[src/rtl/som_sub_pkg.sv]
// som_sub_pkg: shared widths, opcodes, FSM states and the no-label marker for the add/sub unit
package som_sub_pkg;
  localparam int DATA_W = 9;
  localparam int ADDR_W = 3;
  localparam int LABEL_W = 3;
  localparam logic [2:0] OP_SOM = 3'b000;
  localparam logic [2:0] OP_SUB = 3'b001;
  localparam logic [8:0] NO_LABEL = 9'h1FF;
  typedef enum logic [1:0] {S_IDLE, S_EXEC, S_DONE} som_sub_state_t;
endpackage

[src/rtl/som_sub_delay.sv]
// som_sub_delay: down-counter loaded with LATENCY-1 on accept, flags expiry at zero
module som_sub_delay #(
  parameter int LATENCY = 2
) (
  input  logic clk,
  input  logic rst_n,
  input  logic load,
  output logic expired
);
  logic [3:0] cnt;
  always_ff @(posedge clk or negedge rst_n)
    if (!rst_n) cnt <= '0;
    else if (load) cnt <= 4'(LATENCY - 1);
    else if (cnt != '0) cnt <= cnt - 4'd1;
  assign expired = cnt == '0;
endmodule

[src/rtl/som_sub_unit.sv]
// som_sub_unit: Tomasulo add/sub unit; define SOM_SUB_OVF_EN to add the carry/borrow output ovf
module som_sub_unit #(
  parameter int DATA_W = som_sub_pkg::DATA_W,
  parameter int ADDR_W = som_sub_pkg::ADDR_W,
  parameter int LABEL_W = som_sub_pkg::LABEL_W,
  parameter int LATENCY = 2
) (
  input  logic               clk,
  input  logic               rst_n,
  input  logic               run,
  input  logic [DATA_W-1:0]  reg_x,
  input  logic [DATA_W-1:0]  reg_y,
  input  logic [DATA_W-1:0]  reg_z,
  input  logic [2:0]         op,
  input  logic [ADDR_W-1:0]  in_addr_x,
  input  logic [LABEL_W-1:0] in_label,
  output logic [DATA_W-1:0]  result,
  output logic               done,
  output logic [ADDR_W-1:0]  out_addr_x,
  output logic [LABEL_W-1:0] out_label,
  output logic               busy
`ifdef SOM_SUB_OVF_EN
  ,
  output logic               ovf
`endif
);
  import som_sub_pkg::*;
`ifdef SOM_SUB_OVF_EN
  localparam int RW = DATA_W + 1;
`else
  localparam int RW = DATA_W;
`endif
  som_sub_state_t state, state_nx;
  logic [2:0] op_q;
  logic [DATA_W-1:0] y_q, z_q;
  logic [ADDR_W-1:0] addr_q;
  logic [LABEL_W-1:0] label_q;
  logic [RW-1:0] alu;
  logic accept, fire, expired, unused_x;
  assign unused_x = ^reg_x;
  assign accept = state == S_IDLE && run;
  assign fire = state == S_EXEC && expired;
  assign done = state == S_DONE;
  assign busy = state != S_IDLE;
  assign alu = op_q == OP_SOM ? RW'(y_q) + RW'(z_q) : op_q == OP_SUB ? RW'(y_q) - RW'(z_q) : '0;
  always_comb
    state_nx = state == S_IDLE ? (run ? S_EXEC : S_IDLE) :
               state == S_EXEC ? (expired ? S_DONE : S_EXEC) : S_IDLE;
  som_sub_delay #(.LATENCY(LATENCY)) u_delay (
    .clk(clk),
    .rst_n(rst_n),
    .load(accept),
    .expired(expired)
  );
  always_ff @(posedge clk or negedge rst_n)
    if (!rst_n) begin
      state <= S_IDLE;
      op_q <= '0;
      y_q <= '0;
      z_q <= '0;
      addr_q <= '0;
      label_q <= '0;
      result <= '0;
      out_addr_x <= '0;
      out_label <= '0;
`ifdef SOM_SUB_OVF_EN
      ovf <= 1'b0;
`endif
    end else begin
      state <= state_nx;
      if (accept) begin
        op_q <= op;
        y_q <= reg_y;
        z_q <= reg_z;
        addr_q <= in_addr_x;
        label_q <= in_label;
      end
      if (fire) begin
        result <= alu[DATA_W-1:0];
        out_addr_x <= addr_q;
        out_label <= label_q;
`ifdef SOM_SUB_OVF_EN
        ovf <= alu[DATA_W];
`endif
      end
    end
endmodule

[config.mk]
export PLATFORM = asap7
export DESIGN_NAME = som_sub_unit
export DESIGN_NICKNAME = d
export VERILOG_FILES = /design/src/rtl/som_sub_pkg.sv /design/src/rtl/som_sub_delay.sv /design/src/rtl/som_sub_unit.sv
export SDC_FILE = /design/constraint.sdc
export NUM_CORES = 1
export LEC_CHECK = 0
export ABC_AREA = 1
export BUFFER_PORTS_ARGS = -buffer_cell BUFx4_ASAP7_75t_R
export CAP_MARGIN = 20
export CORE_MARGIN = 1
export CORE_UTILIZATION = 50
export CORNER = TC
export DETAILED_ROUTE_END_ITERATION = 12
export PLACE_DENSITY = 0.77
export SLEW_MARGIN = 20
export SYNTH_ARGS = -nofsm -noshare
export SYNTH_HDL_FRONTEND = slang
export SYNTH_SLANG_ARGS = --single-unit
[constraint.sdc]
# times in ps, capacitances in fF
create_clock -name clk -period 330 [get_ports clk]
set_input_delay 33 -clock clk [delete_from_list [all_inputs] [get_ports clk]]
set_output_delay 33 -clock clk [all_outputs]
set_load 0.5 [all_outputs]
# == After elaboration in Yosys (flattened, before gate mapping) ==
# Index checks and enable logic that the tools add are counted.
# word_totals
word_cells,32
out_inout_bits,17
regBits,48
# classes
addsub,3
eq_ne,3
reduce_logical,8
n_mux,8
# ops
operator,n
9-bit 2-to-1 mux,2
9-bit adder,1
9-bit subtractor,1
4-bit 2-to-1 mux,2
2-bit 2-to-1 mux,3
4-bit zero test,1
2-bit nonzero test,2
4-bit nonzero test,1
"4-bit by 1-bit subtractor with 4-bit output, second input constant",1
"3-bit by 1-bit equality test with 1-bit output, second input constant",1
3-bit zero test,1
"2-bit by 1-bit equality test with 1-bit output, second input constant",1
"2-bit equality test, second input constant",1
1-bit logical AND,2
2-bit zero test,1
1-bit 2-to-1 mux,1

# == Longest topological paths before layout ==
# Gate-level depths: netlist of the first run.
# depth
word_depth,4
ltp_mapped,11

# == Hierarchy ==
# From an unflattened synthesis of the first run, not the netlist that was laid out.
# unflattened
cells_unflattened,333
area_unflattened_um2,44.527
# by_module_without_submodules
mod,cells_each,seq_area_each_um2,area_each_um2,instances
som_sub_unit,313,16.680,41.247,1
som_sub_delay,20,1.516,3.280,1

# == Worst setup path after synthesis of the first run ==
# Ideal clock, no wire load.
# synth_path
path_type,reg-to-reg
startpoint,register y_q[1]
endpoint,register result[5]
n_path_buf,0
t_arrival_ps,273.8
path_stages_with_launch,9
setup_slack_ps,33.3
cell_sequence,DFFASRHQNx1 INVx1 FAx1 INVx1 FAx1 OA21x2 XOR2x2 OA21x2 AOI21x1
# synth_between
elab_chain_len,3
elab_cells_between_ends,4
classes_between,2 x add/sub; 2 x mux
# synth_lines
item,line_no,text
from (decl),som_sub_unit.sv:35,"logic [DATA_W-1:0] y_q, z_q;"
from (signal assigned),som_sub_unit.sv:73,y_q <= reg_y;
9-bit subtractor,som_sub_unit.sv:45,assign alu = op_q == OP_SOM ? RW'(y_q) + RW'(z_q) : op_q == OP_SUB ? RW'(y_q) - RW'(z_q) : '0;
9-bit 2-to-1 mux,som_sub_unit.sv:45,
9-bit 2-to-1 mux (*),som_sub_unit.sv:45,
to (signal assigned),som_sub_unit.sv:79,result <= alu[DATA_W-1:0];
to (decl),som_sub_unit.sv:17,"output logic [DATA_W-1:0] result,"
# Every way passes the cells marked *; elsewhere a longest branch is shown, timed or not.
# A chain may end at the register's enable or synchronous reset.

# == Worst setup path in the final report of the first run ==
# layout_path
startpoint,register z_q[1]
endpoint,register result[7]
# layout_between
elab_chain_len,3
elab_cells_between_ends,4
classes_between,2 x add/sub; 2 x mux
# layout_lines
item,line_no,text
from (decl),som_sub_unit.sv:35,
from (signal assigned),som_sub_unit.sv:74,z_q <= reg_z;
9-bit subtractor,som_sub_unit.sv:45,
9-bit 2-to-1 mux,som_sub_unit.sv:45,
9-bit 2-to-1 mux (*),som_sub_unit.sv:45,
# Marked as above.

==> results.yml, run 1 <==
finish:
  nets: 486
  fillers: 489
  n_antenna_cell: 0
  drive_above_1_share: 0.2937
  utilization: 0.6419
  syn2layout_area_growth_pct: 26.12
yosys:
  yosysMostFrequentCell: "NOR2x1"
  synth_area_leaders: "DFFASRHQNx1 (42%), NOR2x1 (12%), AO21x1 (8.3%)"
  synth_area_um2: 43.14
  yosysTopAreaCellShare: 0.4218
  async_reset_ff_frac: 1.000
  avgSynthCellArea_um2: 0.1344
  yosysWarnings: 1
  synth_seq_cells: 48
  ys_seq_area_frac: 0.4218
  yosys.area.top_type: "DFFASRHQNx1"
  synth_common_cells: "NOR2x1 (57), DFFASRHQNx1 (48), INVx1 (42)"
  synthCells: 321
  yosys.cell_types.count: 29
  synthFlopType: "DFFASRHQNx1"
hold_path:
  hold_class: "input port to flip-flop"
  worstHoldEndpoint: "label_q[1]"
  holdPathStages: 3
  hp-start: "in_label[1]"
power:
  p_total_mw: 1.277
  irDropWorstVdd_uv: 6172
  p_leak_nw: 35.19
  p_per_area_mw_per_mm2: 23460
grt:
  grt_max_degree: 49
  grt_pass1_wl_mm: 1.168
  overflow: 0
  grt_pass1_vias: 2773
  gr-usage-all-layers: 0.07055
floorplanning:
  die_area_um2: 127.4
  core_um2: 84.77
  io_pins: 56
  die_w_um: 11.29
  start_util: 0.5089
  num_rows: 34
  die_h_um: 11.29
worst_setup_path:
  crit_chain: "INVx2, FAx1, INVx1, FAx1, BUFx3, NOR3x1, NOR2x1, AOI21x1, OAI21x1, AOI21x1"
  reg2reg_from: "z_q[1]"
  critPathTopFamily: "flip-flops"
  crit_buf_inv: 3
  r2r-end: "result[7]"
  worstPathArrival_ps: 338
  start_kind: "flip-flop"
  required_ps: 372
  crit_fanout: 4
  end_kind: "flip-flop"
  critPathSlowestCell: "DFFASRHQNx1"
  critPathMaxStageDelay_ps: 86
  reg2reg_slack_ps: 33
  worstRegToRegCells: 10
  crit_type: "flip-flop to flip-flop"
clock_tree:
  clock_path_buffers: 2
  postCtsSetupRepairBufs: 0
  cts_root_buf: "BUFx2"
  clock_latency_ps: 60
  cts_tree: "built"
  path_clk_slew_ps: 50
  clock-sinks: 48
  htreeDepth: 2
  cts_buffers: 5
timing:
  period_share: 0.8989
  tns_ps: 0
  finalClockSkew_ps: 6.841
  rsz0062_at_grt: "false"
  fmax_mhz: 3371
  final-hold-violation-count: 0
  tightest_slew_ps: 113.1
  relSlewSlack: 0.6465
  post-route-min-period_ps: 296.6
  timing.final.ws_setup_ps: 33.36
  maxSlewViolCount: 0
  setup_viol: 0
placed_design:
  port_buffers: 46
  pre_cts_ws_ps: 37.75
  gp_congestion: 0.5268
  dpl.hpwl_um: 523.9
routing:
  vias: 2864
  viasPerCell: 5.572
  drc: 0
  wire_per_inst_um: 1.335
  ant_nets: 0
  drt_iter0_drc: 63
  first_pass_iters: 2
  wirelength_um: 686
job:
  drv_cap: 0
status:
  status: "finished clean"
-- final cells by class --
type / instances / area (um^2) / share of cell area
clock buffer: 5 / 0.3645 / 0.006699
clock inverter: 3 / 0.4666 / 0.008574
inverter: 49 / 2.362 / 0.04341
multi-input combinational: 213 / 21.64 / 0.3976
sequential: 48 / 18.20 / 0.3344
tap: 68 / 1.983 / 0.03644
tie: 48 / 2.100 / 0.03859
timing repair buffer: 80 / 7.305 / 0.1342
-- repair_timing --
| action | CTS | global route |
|---|---|---|
| endpoints found under the setup margin | 0 | 0 |
| endpoints found under the hold margin | 75 | 3 |
| gates resized for setup | 0 | 0 |
| hold buffers | 28 | 1 |
-- tightest hold or removal path, cell delays in order --
cell and delay (ps):
BUFx2 15, BUFx4 24, AO21x1 20
-- flip-flops by register name, summed over array words and instances, names as in the netlist --
signal,count
u_delay.cnt,4
label_q,3
addr_q,3
z_q,9
y_q,9
state,2
out_label,3
result,9
out_addr_x,3
op_q,3
-- power breakdown --
part	leakage, nW	internal [mW]	switching [mW]	total (mW)
clock network	0.637	0.0206	0.0605	0.0811
logic	26.4	0.377	0.454	0.832
registers	8.17	0.283	0.0808	0.364
total	35.2	0.681	0.596	1.28
-- layer usage --
layer,track usage,wire [um],vias up
M5,0.02212,24,0
M1,-,-,1211
M7,0,0,-
M2,0.1591,278,1522
M3,0.1426,333,104
M4,0.02131,49,27
M6,0,0,0
-- logic make-up after synthesis --
family | count (synthesis) | share of synthesized area
AOI/OAI and AO/OA | 93 | 0.2251
other | 1 | 0.001014
and+or+nand+nor | 105 | 0.2200
adders and majority gates | 4 | 0.01555
buffers and inverters | 59 | 0.07570
xor gates and xnor gates | 11 | 0.04089
DFF | 48 | 0.4218
-- worst max-delay path by stage --
stage	from	endpoint	slack [ps]	cells after the start
floorplan	y_q[1]	result[5]	33	8
global placement	z_q[1]	result[7]	40	10
detailed placement	z_q[1]	result[7]	38	10
CTS	z_q[1]	result[7]	32	10
global route	z_q[1]	result[7]	19	10
finish	z_q[1]	result[7]	33	10
-- stage by stage --
step                      cells  area (um^2)  hold slack (ps)
after floorplan             368        45.20            11.84
after global placement      477        51.47            56.87
after detailed placement    477        51.47            57.36
after CTS                   513        54.34            1.711
after global routing        514        54.41            3.541
final                       514        54.41            7.868
-- placed cells by master, fill, tap and decap left out --
cell type	n
AND2x2	7
AND3x1	4
AO21x1	41
AOI211x1	1
AOI21x1	24
AOI22x1	4
BUFx2	34
BUFx3	4
BUFx4	46
BUFx6f	1
CKINVDCx5p33	1
DFFASRHQNx1	48
FAx1	2
INVx1	42
INVx2	4
INVx3	4
INVx8	1
MAJx2	2
NAND2x1	25
NAND2x2	1
NOR2x1	57
NOR3x1	3
OA211x2	2
OA21x2	8
OAI21x1	13
OR2x2	4
OR2x4	1
OR3x1	3
TIEHIx1	48
XNOR2x2	3
XOR2x2	8
Note: power is estimated with default switching activity, not from simulation.
==> run 2, diff against run 1 <==
--- a/config.mk
+++ b/config.mk
@@ -6,13 +6,15 @@
 export NUM_CORES = 1
 export LEC_CHECK = 0
 export ABC_AREA = 1
-export BUFFER_PORTS_ARGS = -buffer_cell BUFx4_ASAP7_75t_R
 export CAP_MARGIN = 20
+export CORE_ASPECT_RATIO = 0.5
 export CORE_MARGIN = 1
 export CORE_UTILIZATION = 50
 export CORNER = TC
 export DETAILED_ROUTE_END_ITERATION = 12
-export PLACE_DENSITY = 0.77
+export DONT_BUFFER_PORTS = 1
+export MAX_ROUTING_LAYER = M5
+export PLACE_DENSITY = 0.72
 export SLEW_MARGIN = 20
 export SYNTH_ARGS = -nofsm -noshare
 export SYNTH_HDL_FRONTEND = slang
==> results.yml, run 2 (synthesis results as in run 1) <==
status:
  status: "finished clean"
floorplanning:
  core_um2: 84.68
  die_w_um: 15.14
  die_h_um: 8.568
  num_rows: 24
  start_util: 0.5095
  io_pins: 56
  die_area_um2: 129.7
worst_setup_path:
  crit_chain: "NOR2x1, FAx1, INVx1, FAx1, BUFx3, NOR3x1, NOR2x1, AOI21x1, OAI21x1, AOI21x1"
  crit_fanout: 3
  crit_type: "flip-flop to flip-flop"
  end_kind: "flip-flop"
  critPathTopFamily: "flip-flops"
  critPathSlowestCell: "DFFASRHQNx1"
  worstPathArrival_ps: 326
  critPathMaxStageDelay_ps: 75
  required_ps: 372
  reg2reg_slack_ps: 46
  start_kind: "flip-flop"
  crit_path_start: "z_q[0]"
  crit_buf_inv: 2
  reg2reg_from: "z_q[0]"
power:
  irDropWorstVdd_uv: 5735
  p_sw_frac: 0.4632
  p_clk_frac: 0.071
  p_total_mw: 1.312
  p_per_area_mw_per_mm2: 25370
  p_leak_nw: 32.13
  seq_power_share: 0.270
  p_switching_mw: 0.6077
  combPwrFrac: 0.659
  intPower_mw: 0.7043
timing:
  rsz0062_at_grt: "false"
  finalClockSkew_ps: 3.580
  setup_viol: 0
  whs_ps: 1.885
  period_share: 0.8602
  maxSlewViolCount: 0
  tns_ps: 0
  fmax_mhz: 3523
  final-hold-violation-count: 0
  tightest_slew_ps: 225.6
  post-route-min-period_ps: 283.9
  relSlewSlack: 0.2951
placed_design:
  port_buffers: 0
  dp.cells: 417
  dpl.hpwl_um: 558.8
  gp_congestion: 0.5574
  post_dp_cell_area_um2: 46.66
hold_path:
  hold_class: "input port to asynchronous set/reset pin"
finish:
  layout_common_cells: "NOR2x1 (57), BUFx2 (56), DFFASRHQNx1 (48), TIEHIx1 (48), INVx1 (42)"
  layoutNonFillerInstCount: 481
  syn2layout_area_growth_pct: 19.87
  final_area_um2: 51.72
  n_antenna_cell: 0
  drive_above_1_share: 0.2725
  layout_commonest_cell: "NOR2x1"
  nets: 473
  top_regs: "result: 9 flops, y_q: 9 flops, z_q: 9 flops"
clock_tree:
  cts_tree: "built"
  cts_buffers: 5
  cts_root_buf: "BUFx4"
  clock-sinks: 48
  clock_path_buffers: 2
  path_clk_slew_ps: 29
  clock_latency_ps: 59
  htreeDepth: 2
job:
  drv_cap: 0
grt:
  overflow: 0
  grt_max_degree: 49
  gr-usage-all-layers: 0.09944
  grt_pass1_wl_mm: 1.314
  grt_pass1_vias: 2937
routing:
  first_pass_iters: 3
  drt_iter0_drc: 62
  wl_m4_um: 58
  vias: 2919
  ant_nets: 0
  wirelength_um: 747
  wire_per_inst_um: 1.553
  viasPerCell: 6.069
  dr_wl_m3_um: 383
  wl_m2_um: 267
  drc: 0
==> run 2: cell count changes in the layout (fill, tap and decap cells not counted) <==
cell / delta
BUFx2: +22
BUFx6f: -1
BUFx4: -41
BUFx3: +7
==> run 2: final cells by class <==
type,instances,area (um^2)
fillers,413,32.97
multi-input cells,213,21.64
flip-flops and latches,48,18.20
repair buffers,67,5.045
inverters,49,2.362
tie cells,48,2.100
well taps,48,1.400
clock buffers,5,0.5103
clock inverters,3,0.4666
==> run 2: worst paths after layout <==
kind / to / cells after the start
max: result[7] / 10
min in group clk: addr_q[0] / 3
max in group asynchronous: y_q[6] / 1
max reg2reg: result[7] / 10
min reg2reg: u_delay.cnt[1] / 1
min: result[6] / 1
==> run 2: power groups by stage <==
stage          sequential [mW]  combinational, mW  clock [mW]
5_1_grt                  0.360              0.913      0.0995
4_1_cts                  0.355              0.866      0.0947
3_3_place_gp             0.358              0.786           0
2_1_floorplan            0.362              0.717           0
3_5_place_dp             0.360              0.797           0
6_report                 0.354              0.865      0.0929
==> run 2: what timing repair did <==
item | in CTS | in global routing
setup buffers | 0 | 0
hold endpoints to repair | 76 | 0
endpoints found under the setup margin | 0 | 0
hold buffers | 56 | 0
resized for setup | 0 | 0
==> run 2: stage by stage <==
stage / setup slack (ps) / util
after floorplan: 33.27 / -
after global placement: 45.36 / 0.5510
after detailed placement: 44.97 / 0.5510
after CTS: 44.08 / 0.6107
after global routing: 35.48 / 0.6107
final: 46.12 / 0.6107
==> run 2: worst register-to-register path, stage delays in order (launching register included) <==
cell	delay, ps
DFFASRHQNx1	75
NOR2x1	21
FAx1	20
INVx1	22
FAx1	27
BUFx3	28
NOR3x1	15
NOR2x1	16
AOI21x1	17
OAI21x1	15
AOI21x1	12
==> run 2: routing by layer <==
layer	part of all wire	GRT usage	up-vias
M2	0.36	0.1583	1561
M3	0.51	0.1600	130
M6	0	-	0
M1	-	-	1184
M7	0	-	-
M5	0.050	0.02917	0
M4	0.078	0.02476	44
==> run 3, diff against run 2 <==
--- a/config.mk
+++ b/config.mk
@@ -14,7 +14,7 @@
 export DETAILED_ROUTE_END_ITERATION = 12
 export DONT_BUFFER_PORTS = 1
 export MAX_ROUTING_LAYER = M5
-export PLACE_DENSITY = 0.72
+export PLACE_DENSITY_LB_ADDON = 0.2
 export SLEW_MARGIN = 20
 export SYNTH_ARGS = -nofsm -noshare
 export SYNTH_HDL_FRONTEND = slang
==> results.yml, run 3 (synthesis results as in run 1) <==
worst_setup_path:
  crit_fanout: 3
  critPathTopFamily: "flip-flops"
  crit_chain: "NOR2x1, FAx1, INVx1, FAx1, BUFx3, NOR3x1, NOR2x1, AOI21x1, OAI21x1, AOI21x1"
  worstPathArrival_ps: 326
  critPathSlowestCell: "DFFASRHQNx1"
  start_kind: "flip-flop"
  critPathMaxStageDelay_ps: 74
  crit_buf_inv: 2
  reg2reg_slack_ps: 47
  crit_type: "flip-flop to flip-flop"
  required_ps: 373
  end_kind: "flip-flop"
power:
  p_per_area_mw_per_mm2: 25740
  p_total_mw: 1.325
  p_leak_nw: 32.25
  irDropWorstVdd_uv: 6122
floorplanning:
  die_w_um: 15.14
  start_util: 0.5095
  die_h_um: 8.568
  die_area_um2: 129.7
  io_pins: 56
  core_um2: 84.68
  num_rows: 24
placed_design:
  dpl.hpwl_um: 542.3
  gp_congestion: 0.5816
  port_buffers: 0
grt:
  overflow: 0
  grt_pass1_vias: 2874
  grt_max_degree: 49
  grt_pass1_wl_mm: 1.247
  gr-usage-all-layers: 0.09554
timing:
  final-hold-violation-count: 0
  maxSlewViolCount: 0
  fmax_mhz: 3533
  period_share: 0.8578
  finalClockSkew_ps: 2.669
  tns_ps: 0
  relSlewSlack: 0.3112
  tightest_slew_ps: 220.4
  post-route-min-period_ps: 283.1
  rsz0062_at_grt: "false"
  setup_viol: 0
routing:
  drt_iter0_drc: 54
  viasPerCell: 6.282
  first_pass_iters: 3
  drc: 0
  vias: 3003
  wl_m4_um: 51
  wl_m2_um: 286
  wire_per_inst_um: 1.544
  wirelength_um: 738
  ant_nets: 0
  top_layer_used: "M5"
  dr_wl_m3_um: 372
clock_tree:
  hold_buffers: 55
  clock-sinks: 48
  cts_tree: "built"
  cts_root_buf: "BUFx4"
  clock_path_buffers: 2
  ctsResizeCount: 0
  htreeDepth: 2
  cts_buffers: 5
  clock_latency_ps: 59
  path_clk_slew_ps: 29
  postCtsSetupRepairBufs: 0
status:
  status: "finished clean"
finish:
  regArea_um2: 18.20
  fillers: 462
  syn2layout_area_growth_pct: 19.37
  utilization: 0.6081
  nets: 470
  layout_commonest_cell: "NOR2x1"
  n_antenna_cell: 0
  top_regs: "result: 9 flops, y_q: 9 flops, z_q: 9 flops"
  layout_common_cells: "NOR2x1 (57), BUFx2 (55), DFFASRHQNx1 (48), TIEHIx1 (48), INVx1 (42)"
  drive_above_1_share: 0.2674
  multi_input_area_um2: 21.64
hold_path:
  hold_class: "input port to flip-flop"
job:
  drv_cap: 0
==> run 3: layer usage <==
metal,vias to the layer above,global-route usage
M1,1178,-
M2,1657,0.1569
M3,130,0.1527
M4,38,0.02507
M5,0,0.02308
M6,0,-
M7,-,-
==> run 3: stage by stage <==
stage          cell area [um^2]  std cells  hold slack [ps]  setup WS, ps
2_1_floorplan             45.20        368            11.84         33.27
3_3_place_gp              46.48        415            12.85         45.52
3_5_place_dp              46.48        415            12.81         45.20
4_1_cts                   51.50        478            5.244         45.06
5_1_grt                   51.50        478            3.633         35.50
6_report                  51.50        478            6.146         46.92
==> run 3: report_power, final <==
part	switching, mW	total [mW]	internal (mW)
Sequential	0.0730	0.358	0.285
Combinational	0.472	0.855	0.383
Clock	0.0601	0.113	0.0526
==> run 3: final timing paths <==
check,startpoint,end,cells past startpoint
setup / recovery,z_q[0],result[7],10
hold / removal,in_label[0],label_q[0],3
setup reg to reg,z_q[0],result[7],10
hold reg to reg,u_delay.cnt[1],u_delay.cnt[1],1
max in group asynchronous,rst_n,y_q[8],1
min in group asynchronous,rst_n,result[5],1
==> run 3: layout make-up <==
cell class,count,share of cell area
tie,48,0.04077
sequential,48,0.3533
clock inverter,1,0.002265
tap,48,0.02718
inverter,49,0.04587
clock buffer,7,0.01727
timing repair buffer,64,0.09315
multi-input combinational,213,0.4202
==> run 3: tightest hold or removal path, stage by stage <==
cell and delay (ps):
BUFx2 15, AO21x1 19, BUFx2 17
